## src/rtl/mem_arbiter.sv

```systemverilog
// mem_arbiter: access sequencer and two-port arbiter for the unified memory
// of the multicycle CPU.
//
// Every access follows the same sequence:
//   IDLE -> BUSY (MEM_LAT cycles) -> RESP (one cycle) -> IDLE.
// The winning port's request is captured when the access is granted in IDLE.
// The memory strobes are high only while the FSM is in BUSY. The read data is
// captured at the edge that leaves BUSY. A one-cycle done pulse goes to the
// served port during RESP.
//
// Optional feature: define MEM_ARB_STARVE_GUARD_EN to build the DMA
// starvation guard. When it is undefined the CPU has strict priority.
//
// Parameters
//   ADDR_W     address width
//   DATA_W     data width
//   MEM_LAT    number of memory access cycles (>= 1)
//   STARVE_MAX consecutive contested CPU grants tolerated before DMA is
//              forced through (1..7; only used with the guard built)
//
// Ports
//   clk        rising-edge clock
//   reset      asynchronous, active-low reset
//   cpu_*      CPU request port (req/we/addr/wdata)
//   dma_*      DMA request port (req/we/addr/wdata)
//   mem_rdata  memory read data, valid in the last access cycle
//   mem_read   memory read strobe (registered)
//   mem_write  memory write strobe (registered)
//   mem_addr   memory address (registered)
//   mem_wdata  memory write data (registered)
//   cpu_done   one-cycle completion pulse for the CPU port (registered)
//   dma_done   one-cycle completion pulse for the DMA port (registered)
//   rdata      captured read data, valid while a done pulse is high
//   cpu_stall  cpu_req & ~cpu_done (combinational)

module mem_arbiter #(
  parameter int ADDR_W     = 8,
  parameter int DATA_W     = 16,
  parameter int MEM_LAT    = 2,
  parameter int STARVE_MAX = 4
) (
  input  logic              clk,
  input  logic              reset,
  input  logic              cpu_req,
  input  logic              cpu_we,
  input  logic [ADDR_W-1:0] cpu_addr,
  input  logic [DATA_W-1:0] cpu_wdata,
  input  logic              dma_req,
  input  logic              dma_we,
  input  logic [ADDR_W-1:0] dma_addr,
  input  logic [DATA_W-1:0] dma_wdata,
  input  logic [DATA_W-1:0] mem_rdata,
  output logic              mem_read,
  output logic              mem_write,
  output logic [ADDR_W-1:0] mem_addr,
  output logic [DATA_W-1:0] mem_wdata,
  output logic              cpu_done,
  output logic              dma_done,
  output logic [DATA_W-1:0] rdata,
  output logic              cpu_stall
);

  // A width of at least one bit is kept even when MEM_LAT is 1.
  localparam int LAT_W = (MEM_LAT > 1) ? $clog2(MEM_LAT) : 1;
  localparam logic [LAT_W-1:0] LAT_LOAD = LAT_W'(MEM_LAT - 1);
  localparam logic [LAT_W-1:0] LAT_ONE  = LAT_W'(1);
  localparam logic [LAT_W-1:0] LAT_ZERO = LAT_W'(0);

  // Stop elaboration if the parameters are out of range.
  if ((MEM_LAT < 1) || (STARVE_MAX < 1) || (STARVE_MAX > 7)) begin : g_param_check
    $error("mem_arbiter: MEM_LAT must be >= 1 and STARVE_MAX must be in 1..7");
  end

  typedef enum logic [1:0] {
    ST_IDLE = 2'd0,
    ST_BUSY = 2'd1,
    ST_RESP = 2'd2
  } state_t;

  state_t            state_r,     state_s;
  logic [LAT_W-1:0]  lat_cnt_r,   lat_cnt_s;
  logic              dma_sel_r,   dma_sel_s;     // latched winner, 1 = DMA
  logic              we_r,        we_s;
  logic [ADDR_W-1:0] addr_r,      addr_s;
  logic [DATA_W-1:0] wdata_r,     wdata_s;
  logic [DATA_W-1:0] rdata_r,     rdata_s;
  logic              mem_read_r,  mem_read_s;
  logic              mem_write_r, mem_write_s;
  logic              cpu_done_r,  cpu_done_s;
  logic              dma_done_r,  dma_done_s;
  logic              grant_s;
  logic              dma_win_s;

  // A grant happens in IDLE whenever either port requests.
  assign grant_s = (state_r == ST_IDLE) && (cpu_req || dma_req);

`ifdef MEM_ARB_STARVE_GUARD_EN
  localparam logic [2:0] STARVE_LIM = 3'(STARVE_MAX);

  logic [2:0] starve_cnt_r, starve_cnt_s;

  // Arbitration decision: CPU first, unless DMA has waited STARVE_MAX grants.
  always_comb begin
    dma_win_s = dma_req && (!cpu_req || (starve_cnt_r == STARVE_LIM));
  end

  // Count CPU grants taken while DMA was waiting. Saturate at STARVE_LIM.
  always_comb begin
    starve_cnt_s = starve_cnt_r;
    if (grant_s) begin
      if (dma_win_s || !dma_req) begin
        starve_cnt_s = 3'd0;
      end else if (starve_cnt_r != STARVE_LIM) begin
        starve_cnt_s = starve_cnt_r + 3'd1;
      end else begin
        starve_cnt_s = starve_cnt_r;
      end
    end else begin
      starve_cnt_s = starve_cnt_r;
    end
  end

  // Starvation counter register.
  always_ff @(posedge clk or negedge reset) begin
    if (!reset) begin
      starve_cnt_r <= 3'd0;
    end else begin
      starve_cnt_r <= starve_cnt_s;
    end
  end
`else
  // Arbitration decision: strict CPU priority.
  always_comb begin
    dma_win_s = dma_req && !cpu_req;
  end
`endif

  // Next-state and next-output logic for the access sequencer.
  always_comb begin
    state_s     = state_r;
    lat_cnt_s   = lat_cnt_r;
    dma_sel_s   = dma_sel_r;
    we_s        = we_r;
    addr_s      = addr_r;
    wdata_s     = wdata_r;
    rdata_s     = rdata_r;
    mem_read_s  = 1'b0;
    mem_write_s = 1'b0;
    cpu_done_s  = 1'b0;
    dma_done_s  = 1'b0;

    case (state_r)
      ST_IDLE: begin
        if (grant_s) begin
          state_s   = ST_BUSY;
          lat_cnt_s = LAT_LOAD;
          dma_sel_s = dma_win_s;
          if (dma_win_s) begin
            we_s    = dma_we;
            addr_s  = dma_addr;
            wdata_s = dma_wdata;
          end else begin
            we_s    = cpu_we;
            addr_s  = cpu_addr;
            wdata_s = cpu_wdata;
          end
          // The strobes are registered, so they rise with the first BUSY cycle.
          mem_read_s  = !we_s;
          mem_write_s = we_s;
        end else begin
          state_s = ST_IDLE;
        end
      end

      ST_BUSY: begin
        if (lat_cnt_r == LAT_ZERO) begin
          // Last access cycle: mem_rdata is valid now.
          state_s = ST_RESP;
          if (!we_r) begin
            rdata_s = mem_rdata;
          end else begin
            rdata_s = rdata_r;
          end
          cpu_done_s = !dma_sel_r;
          dma_done_s = dma_sel_r;
        end else begin
          lat_cnt_s   = lat_cnt_r - LAT_ONE;
          mem_read_s  = !we_r;
          mem_write_s = we_r;
        end
      end

      // Mandatory turnaround cycle. Request inputs are ignored here.
      ST_RESP: begin
        state_s = ST_IDLE;
      end

      default: begin
        state_s = ST_IDLE;
      end
    endcase
  end

  // FSM state and registered-output update.
  always_ff @(posedge clk or negedge reset) begin
    if (!reset) begin
      state_r     <= ST_IDLE;
      lat_cnt_r   <= LAT_ZERO;
      dma_sel_r   <= 1'b0;
      we_r        <= 1'b0;
      addr_r      <= {ADDR_W{1'b0}};
      wdata_r     <= {DATA_W{1'b0}};
      rdata_r     <= {DATA_W{1'b0}};
      mem_read_r  <= 1'b0;
      mem_write_r <= 1'b0;
      cpu_done_r  <= 1'b0;
      dma_done_r  <= 1'b0;
    end else begin
      state_r     <= state_s;
      lat_cnt_r   <= lat_cnt_s;
      dma_sel_r   <= dma_sel_s;
      we_r        <= we_s;
      addr_r      <= addr_s;
      wdata_r     <= wdata_s;
      rdata_r     <= rdata_s;
      mem_read_r  <= mem_read_s;
      mem_write_r <= mem_write_s;
      cpu_done_r  <= cpu_done_s;
      dma_done_r  <= dma_done_s;
    end
  end

  assign mem_read  = mem_read_r;
  assign mem_write = mem_write_r;
  assign mem_addr  = addr_r;
  assign mem_wdata = wdata_r;
  assign cpu_done  = cpu_done_r;
  assign dma_done  = dma_done_r;
  assign rdata     = rdata_r;
  assign cpu_stall = cpu_req && !cpu_done_r;

endmodule

```

## config.mk

```make
export PLATFORM = ihp-sg13g2
export DESIGN_NAME = mem_arbiter
export DESIGN_NICKNAME = d
export VERILOG_FILES = /design/src/rtl/mem_arbiter.sv
export SDC_FILE = /design/constraint.sdc
export NUM_CORES = 1
export LEC_CHECK = 0
export ABC_AREA = 0
export BUFFER_PORTS_ARGS = -buffer_cell sg13g2_buf_4
export CORE_MARGIN = 17
export CORE_UTILIZATION = 30
export CTS_CLUSTER_DIAMETER = 40
export DETAILED_ROUTE_END_ITERATION = 16
export PLACE_DENSITY = 0.64
export SETUP_SLACK_MARGIN = 0.3
export SLEW_MARGIN = 5
export SYNTH_ARGS = -nofsm -noshare
export SYNTH_HDL_FRONTEND = slang
export SYNTH_SLANG_ARGS = --single-unit
```

## constraint.sdc

```tcl
create_clock -name clk -period 1.3 [get_ports clk]
set_clock_uncertainty 0.15 [all_clocks]
set_input_delay 0.325 -clock clk [delete_from_list [all_inputs] [get_ports clk]]
set_output_delay 0.325 -clock clk [all_outputs]
set_load 0.02 [all_outputs]
```

* Yosys cells after proc, flatten, opt, wreduce, memory -nomap -nowiden *
Index checks and enable logic that the tools add are counted.

operators by class
  add/subtract/negate cells = 1
  multiply operators = 0
  div/mod/pow operators = 0
  order comparisons = 0
  equal/unequal tests = 3
  shift-type cells = 0
  mux-type cells = 21
  bitwise logic cells = 2
  reductions and logical operators = 14

operators by type and width
  kind                   count
  $mux W16               1
  $mux W1                14
  $mux W8                1
  $pmux W1 S2            3
  $logic_not A1 Y1       5
  $ne A2 B2 Y1 const B   2
  $pmux W2 S2            1
  $reduce_and A2 Y1      2
  $logic_and A1 B1 Y1    3
  $reduce_and A3 Y1      1
  $eq A2 B1 Y1 const B   1
  $logic_not A2 Y1       1
  $mux W2                1
  $not A1 Y1             2
  $reduce_bool A2 Y1     1
  $logic_or A1 B1 Y1     1
  $sub A1 B1 Y1 const B  1

word-level totals
  register bits = 49
  bits in latches = 0
  RAM bits = 0
  memory bits (read-only) = 0
  input port bits = 70
  output and inout bits = 45
  word-level logic and storage cells = 52
  memories kept = 0

* Depth between registers and ports, before layout *
Gate-level depths: netlist of the first run.

  depth after elaboration = 8
  mapped depth = 5
  gate-level depth less buffers = 3

* Worst setup path after synthesis of the first run *
No wires, ideal clock.

  path type = input port to flip-flop
  start point = in dma_req
  end point = reg wdata_r[10], in the netlist mem_wdata[10]
  setup time = 122 ps
  arrival = 970 ps
  path slack = 58 ps
  cell stages on the path = 5
  buffers on the path = 2
  cell sequence = nor2b_1 -> buf_2 -> buf_2 -> mux2_1 -> mux2_1

between the ends
  word-level cells in the longest chain between the ends = 3
  elaborated cells on any way between the ends = 5
  classes of those cells = mux: 1; reduce/logical: 4

ends and longest elaborated chain
  item                         line  text
  from (decl)                  48    input logic dma_req,
  $logic_or A1 B1 Y1           95    assign grant_s = (state_r == ST_IDLE) && (cpu_req || dma_req);
  $logic_and A1 B1 Y1          95
  $reduce_and A2 Y1 (no line)  -
  to (signal assigned)         212   wdata_r <= {DATA_W{1'b0}};
  to (signal assigned)         224   wdata_r <= wdata_s;
  to (decl)                    85    logic [DATA_W-1:0] wdata_r, wdata_s;

Several ways; a longest one is shown, not always the timed one.
A chain may end at the register's enable or synchronous reset.

* Worst setup path after layout of the first run *
  start point = reg state_r[1]
  end point = reg rdata_r[4], in the netlist rdata[4]

between the ends
  word-level cells in the longest chain between the ends = 2

ends and longest elaborated chain
  item                         line  text
  from (decl)                  80    state_t state_r, state_s;
  from (signal assigned)       219   state_r <= state_s;
  $eq A2 B1 Y1                 152   case (state_r)
  $reduce_and A3 Y1 (no line)  -
  to (signal assigned)         213   rdata_r <= {DATA_W{1'b0}};
  to (signal assigned)         225   rdata_r <= rdata_s;
  to (decl)                    86    logic [DATA_W-1:0] rdata_r, rdata_s;

Every way passes these cells.

==> summary.md, run 1 <==
| Metric | Value |
|---|---|
| Power Dens Cells | 1090 nW/um2 |
| Ratio of cells with drive above 1 in the final layout | 0.595 |
| Pin count of the biggest net entering global routing | 9 |
| Crit Path Class | reg -> reg |
| Die Area | 21900 um2 |
| Hold Path Stages | 2 |
| Most Crowded Layer GR | Metal2 |
| WP data required | 1.27 ns |
| Critical Path Max Stage Delay | 0.21 ns |
| Avg WL per Cell | 27.5 um |
| Status | complete, no violations |
| Post-Layout Cell Count | 331 |
| Wire length on Metal3 | 4.10 mm |
| Post-layout util | 0.557 |
| Crit-path cells | nand2b_2, nor3_2, buf_8, buf_1, mux2_2 |
| RSZ-0062 raised after global routing | true |
| Fin nets | 396 |
| CTS root buf | buf_4 |
| Final setup viols | 0 |
| CTS max path bufs | 2 |
| Slowest cell on the critical path | dfrbpq_2 |
| Worst r2r path cells | 5 |
| Post-synth top area cell | dfrbpq_1 |
| Wl on Metal2 | 4.92 mm |
| Die width | 148 um |
| Avg Cell Area, Syn | 27.3 um2 |
| Routability congestion estimate | 0.536 |
| Metal3 usage in global routing | 0.0974 |
| Initial Util | 0.314 |
| Die Ht | 148 um |
| Cell Area, Synth | 3900 um2 |
| Tcrit/Tclk final | 0.815 |
| Worst-path fanout max | 8 |
| DR WL Metal4 | 62 um |
| GRT Metal4 Usage | 0.00105 |
| R2R Setup Slk | 0.24 ns |
| Grt ovf | 0 |
| CTS sink count | 49 |
| Vias in the first global route | 2008 |
| Seq/Total Area, Yosys | 0.616 |
| Relative slew margins | 0.910 |
| DRT Pass-1 Iters | 4 |
| Dpl ws | -0.0215 ns |
| Kind of end point of the critical path | flop |
| Crit path setup slack, layout | 0.241 ns |
| Tightest Hold Check Type | in -> reg |
| Fmax achieved | 0.944 GHz |
| DP HPWL | 7.06 mm |
| Final Max Slew Viols | 0 |
| Synth area leaders | dfrbpq_1 62%, mux2_1 28%, mux2_2 3.1%, buf_2 1.4%, buf_8 0.61% |
| Final Hold Viols | 0 |
| Max-fanout violation count | 0 |
| CTS tree | built |
| Area after DPL | 5810 um2 |
| Reg clk slew, reported paths | 0.05 ns |
| Avg Vias per Cell | 4.93 |
| Leak | 0.421 uW |
| 1st-iter DRT viols | 25 |
| Row count | 29 |
| Yosys top cell area share | 0.616 |
| Initial antenna violation count | 0 |
| I/O pin count | 115 |
| Worst path buffer plus inverter count | 2 |
| Max_cap viols | 0 |
| Via count | 1633 |
| Syn Inst Count | 143 |
| Max H-tree Level | 3 |
| Tap Count | 0 |
| Hold-fix buffers at CTS | 0 |
| Metal2 GRT Util | 0.149 |
| Cell family with most CP delay | simple AND/OR/NAND/NOR gates |
| Startpoint Class | flop |
| Core region area | 12400 um2 |
| Period minus WS final | 1.06 ns |
| DRT Wirelength | 9.09 mm |
| Area Overhead vs Synth | 77.6% |
| Final ANT Viol Nets | 0 |
| Global-route wire length before repair | 14.4 mm |
| Stages on the worst setup path | 5 |
| Arr. time, crit path | 1.03 ns |
| Actual slew at the worst max-slew pin | 0.227 ns |
| Antenna Cells | 0 |
| Ys Warns | 1 |
| Placed cell count | 274 |
| Synth Net Count | 213 |
| Synth cell types | 18 |
| Number of CTS-inserted buffers | 9 |
| DRC errors left | 0 |
| Post-Layout Inst Area | 6920 um2 |
| PortBufs | 114 |
| Final Power | 7530 uW |
| Worst-Skew Late Latency | 0.23 ns |
| GR Util All Layers | 0.0605 |
| Max VDD drop | 8.02 mV |
| Synthesized flop and latch total | 49 |
[where the power goes]
group	switching, uW	internal (uW)
clock network	326	271
registers	374	3180
logic	1040	2350
[through the flow]
stage          hold slack, ns  setup TNS [ns]
2_1_floorplan          0.0953               0
3_3_place_gp            0.115               0
3_5_place_dp            0.121         -0.0688
4_1_cts                 0.116               0
5_1_grt                0.0958               0
6_report                0.131               0
[flip-flops by register name, indices dropped and copies added (netlist names)]
register and cells:
mem_wdata 16, rdata 16, mem_addr 8, state_r 2, cpu_done 1, dma_done 1
dma_sel_r 1, lat_cnt_r 1, mem_read 1, mem_write 1, we_r 1
[cells in the mapped netlist (all sizes together)]
cell type,instances
buf,7
mux2,67
inv,2
o21ai,2
nor3,3
or3,1
nand3b,1
nand2b,2
a21o,1
and2,2
dfrbpq,49
nor2,3
nand2,1
nor2b,2
[routing by layer]
layer   vias up  part of all wire
Metal4        0            0.0068
Metal5        -                 0
Metal1      923                 -
Metal2      702              0.54
Metal3        8              0.45
[cell families after synthesis]
kind of cell	synth area share
buffers and inverters	0.0228
flip-flops	0.616
multiplexers	0.315
AND/OR/NAND/NOR	0.0386
AO/OA/AOI/OAI	0.00791
[timing repair]
item                       4_1_cts  5_1_grt
pin swaps                        2        1
setup buffers                   35        6
setup endpoints to repair       85       84
gates resized for setup         90       13
[final cells by class]
cell class | instances | area (um2)
fillers | 654 | 5500
repair buffers | 179 | 2840
flip-flops and latches | 49 | 2480
multi-input cells | 85 | 1430
clock buffers | 9 | 131
clock inverters | 7 | 38.1
inverters | 2 | 10.9
[final timing paths]
kind	start	endpoint
max reg2reg	state_r[1]$_DFFE_PN0P_	rdata[4]$_DFFE_PN0P_
min	mem_rdata[7]	rdata[7]$_DFFE_PN0P_
max in group asynchronous	reset	rdata[15]$_DFFE_PN0P_
min in group asynchronous	reset	mem_wdata[9]$_DFFE_PN0P_
min reg2reg	dma_sel_r$_DFFE_PN0P_	cpu_done$_DFF_PN0_
max	state_r[1]$_DFFE_PN0P_	rdata[4]$_DFFE_PN0P_
[layout by cell type, fill, tap and decap left out]
| cell | netlist | final |
|---|---|---|
| a21o_1 | 1 | 1 |
| and2_1 | 2 | 2 |
| buf_1 | 0 | 47 |
| buf_16 | 0 | 5 |
| buf_2 | 6 | 7 |
| buf_4 | 0 | 78 |
| buf_8 | 1 | 51 |
| dfrbpq_1 | 49 | 6 |
| dfrbpq_2 | 0 | 43 |
| inv_1 | 2 | 9 |
| mux2_1 | 61 | 61 |
| mux2_2 | 6 | 6 |
| nand2_1 | 1 | 1 |
| nand2b_1 | 1 | 1 |
| nand2b_2 | 1 | 1 |
| nand3b_1 | 1 | 1 |
| nor2_1 | 3 | 2 |
| nor2_2 | 0 | 1 |
| nor2b_2 | 0 | 2 |
| nor3_1 | 2 | 1 |
| nor3_2 | 1 | 2 |
| o21ai_1 | 2 | 2 |
| or3_2 | 1 | 1 |
[worst reg2reg max path, stage delays in order (launching register included)]
cell	delay [ns]
dfrbpq_2	0.21
nand2b_2	0.12
nor3_2	0.11
buf_8	0.12
buf_1	0.08
mux2_2	0.17
Power figures use the tool's default switching activity.
==> run 2: changes to the inputs <==
--- a/config.mk
+++ b/config.mk
@@ -11,7 +11,7 @@
 export CORE_UTILIZATION = 30
 export CTS_CLUSTER_DIAMETER = 40
 export DETAILED_ROUTE_END_ITERATION = 16
-export PLACE_DENSITY = 0.64
+export PLACE_DENSITY = 0.67
 export SETUP_SLACK_MARGIN = 0.3
 export SLEW_MARGIN = 5
 export SYNTH_ARGS = -nofsm -noshare
==> constraint.sdc (replaced) <==
create_clock -name clk -period 0.9 [get_ports clk]
set_clock_uncertainty 0.15 [all_clocks]
set_input_delay 0.225 -clock clk [delete_from_list [all_inputs] [get_ports clk]]
set_output_delay 0.225 -clock clk [all_outputs]
set_load 0.02 [all_outputs]
==> summary.md, run 2 (same netlist as run 1, synthesis figures left out) <==
| Metric | Value |
|---|---|
| CTS sink count | 49 (unchanged) |
| Avg Vias per Cell | 4.90 (was 4.93) |
| DP HPWL | 7.14 mm (was 7.06 mm) |
| Post-layout util | 0.570 (was 0.557) |
| Fin nets | 403 (was 396) |
| WP data required | 0.87 ns (was 1.27 ns) |
| DR WL Metal4 | 0 um (was 62 um) |
| Worst-path fanout max | 8 (unchanged) |
| Tcrit/Tclk final | 1.16 (was 0.815) |
| Kind of end point of the critical path | flop (unchanged) |
| Power Dens Cells | 1570 nW/um2 (was 1090 nW/um2) |
| Slowest cell on the critical path | dfrbpq_2 (unchanged) |
| Leak | 0.419 uW (was 0.421 uW) |
| Hold-fix buffers at CTS | 0 (unchanged) |
| Global-route wire length before repair | 13.7 mm (was 14.4 mm) |
| Ratio of cells with drive above 1 in the final layout | 0.609 (was 0.595) |
| Dpl ws | -0.312 ns (was -0.0215 ns) |
| Start of the worst register-to-register path | state_r[1]$_DFFE_PN0P_ (unchanged) |
| Avg WL per Cell | 27.2 um (was 27.5 um) |
| Period minus WS final | 1.05 ns (was 1.06 ns) |
| Row count | 29 (unchanged) |
| Crit Path Class | reg -> reg (unchanged) |
| Wire length on Metal3 | 4.59 mm (was 4.10 mm) |
| R2R Setup Slk | -0.15 ns (was 0.24 ns) |
| Initial antenna violation count | 0 (unchanged) |
| Max H-tree Level | 3 (unchanged) |
| Status | complete, but fails checks (was complete, no violations) |
| Seq. cell area | 2480 um2 (unchanged) |
| Area Overhead vs Synth | 81.5% (was 77.6%) |
| Routability congestion estimate | 0.559 (was 0.536) |
| Multi-input gate area | 1430 um2 (about the same) |
| Final Power | 11100 uW (was 7530 uW) |
| Crit-path cells | nand2b_2, nor3_2, buf_8, buf_16, mux2_1 (was nand2b_2, nor3_2, buf_8, buf_1, mux2_2) |
| Relative slew margins | 0.950 (was 0.910) |
| Arr. time, crit path | 1.01 ns (was 1.03 ns) |
| CTS tree | built (unchanged) |
| DRT Wirelength | 9.20 mm (was 9.09 mm) |
| Grt ovf | 0 (unchanged) |
| RSZ-0062 raised after global routing | true (unchanged) |
| Antenna Cells | 0 (unchanged) |
| Fmax achieved | 0.954 GHz (was 0.944 GHz) |
| Max-fanout violation count | 0 (unchanged) |
| 1st-iter DRT viols | 66 (was 25) |
| Initial Util | 0.314 (unchanged) |
| Wl on Metal2 | 4.60 mm (was 4.92 mm) |
| GR Util All Layers | 0.0577 (was 0.0605) |
| Hold endpoint | rdata[11]$_DFFE_PN0P_ (was rdata[7]$_DFFE_PN0P_) |
| Startpoint Class | flop (unchanged) |
| Critical Path Max Stage Delay | 0.19 ns (was 0.21 ns) |
| Most frequent cells in the layout | 80 x buf_4, 61 x mux2_1, 61 x buf_8 (was 78 x buf_4, 61 x mux2_1, 51 x buf_8) |
| DRT Pass-1 Iters | 4 (unchanged) |
| Tap Count | 0 (unchanged) |
| Sum Neg Setup Slack | -5.37 ns (was 0 ns) |
| Tightest Hold Check Type | in -> reg (unchanged) |
| Crit path setup slack, layout | -0.148 ns (was 0.241 ns) |
| Reg-to-reg critical path endpoint | rdata[14]$_DFFE_PN0P_ (was rdata[4]$_DFFE_PN0P_) |
| Reg clk slew, reported paths | 0.05 ns (about the same) |
| Failing checks | negative setup slack |
| CTS root buf | buf_4 (unchanged) |
| Fillers | 633 (was 654) |
| PortBufs | 114 (unchanged) |
| Final ANT Viol Nets | 0 (unchanged) |
| DRC errors left | 0 (unchanged) |
| Worst r2r path cells | 5 (unchanged) |
| Worst-Skew Late Latency | 0.23 ns (about the same) |
| Die Area | 21900 um2 (unchanged) |
| Final Max Slew Viols | 0 (unchanged) |
| Max_cap viols | 0 (unchanged) |
| Leading cell type in the layout, fill and taps excluded | buf_4 (unchanged) |
| Max VDD drop | 12.6 mV (was 8.02 mV) |
| Final Hold Viols | 0 (unchanged) |
| Hold Path Stages | 2 (unchanged) |
| Final hold slack | 0.0337 ns (was 0.131 ns) |
| Core region area | 12400 um2 (unchanged) |
| I/O pin count | 115 (unchanged) |
| HP Start | mem_rdata[11] (was mem_rdata[7]) |
| Pin count of the biggest net entering global routing | 9 (unchanged) |
| Final setup viols | 46 (was 0) |
| Die Ht | 148 um (unchanged) |
| CTS max path bufs | 2 (unchanged) |
| Via count | 1655 (was 1633) |
| Vias in the first global route | 1987 (was 2008) |
| Number of CTS-inserted buffers | 9 (unchanged) |
| Die width | 148 um (unchanged) |
| Actual slew at the worst max-slew pin | 0.126 ns (was 0.227 ns) |
-- run 2: cell count changes in the layout (fill, tap and decap cells not counted), sizes merged --
cell,delta
buf,+7
-- run 2: cell type report --
cell class                      count  area share
Timing Repair Buffer              186       0.422
Sequential cell                    49       0.350
Multi-Input combinational cell     85       0.202
Clock buffer                        9      0.0185
Clock inverter                      7     0.00539
Inverter                            2     0.00154
-- run 2: worst max-delay path: cells and delay by family (launching register included) --
kind          cells  cell delay, ns
simple gates      2            0.22
flops             1            0.19
buf+inv           2            0.20
mux               1            0.16
-- run 2: what timing repair did --
| item | 4_1_cts | 5_1_grt |
|---|---|---|
| gates resized for setup | 90 | 12 |
| setup buffers | 34 | 10 |
| pin swaps | 2 | 3 |
| setup endpoints to repair | 94 | 94 |
-- run 2: metal layers --
layer   share of wire  GRT usage  vias up
Metal1              -          -      937
Metal3           0.50      0.103        0
Metal2           0.50      0.130      718
Metal4              0          0        0
Metal5              0          0        -
-- run 2: per-stage QoR --
step | std cells | instance area (um2)
CTS | 328 | 6930
floorplan | 143 | 4050
detailed placement | 278 | 5950
finish | 338 | 7070
global route | 338 | 7070
global placement | 278 | 5950
-- run 2: where the power goes --
group / switching (uW) / internal [uW] / total, uW
clock network: 477 / 392 / 869
logic: 1590 / 3570 / 5160
registers: 518 / 4590 / 5110
-- run 2: worst max path at each step --
stage	startpoint	to	slack, ns
after floorplan	state_r[1]$_DFFE_PN0P_	rdata[10]$_DFFE_PN0P_	-0.22
after detailed placement	cpu_req	mem_wdata[13]$_DFFE_PN0P_	-0.31
after CTS	state_r[1]$_DFFE_PN0P_	rdata[14]$_DFFE_PN0P_	-0.15
final	state_r[1]$_DFFE_PN0P_	rdata[14]$_DFFE_PN0P_	-0.15
after global routing	state_r[1]$_DFFE_PN0P_	rdata[13]$_DFFE_PN0P_	-0.19
after global placement	cpu_req	mem_wdata[13]$_DFFE_PN0P_	-0.28
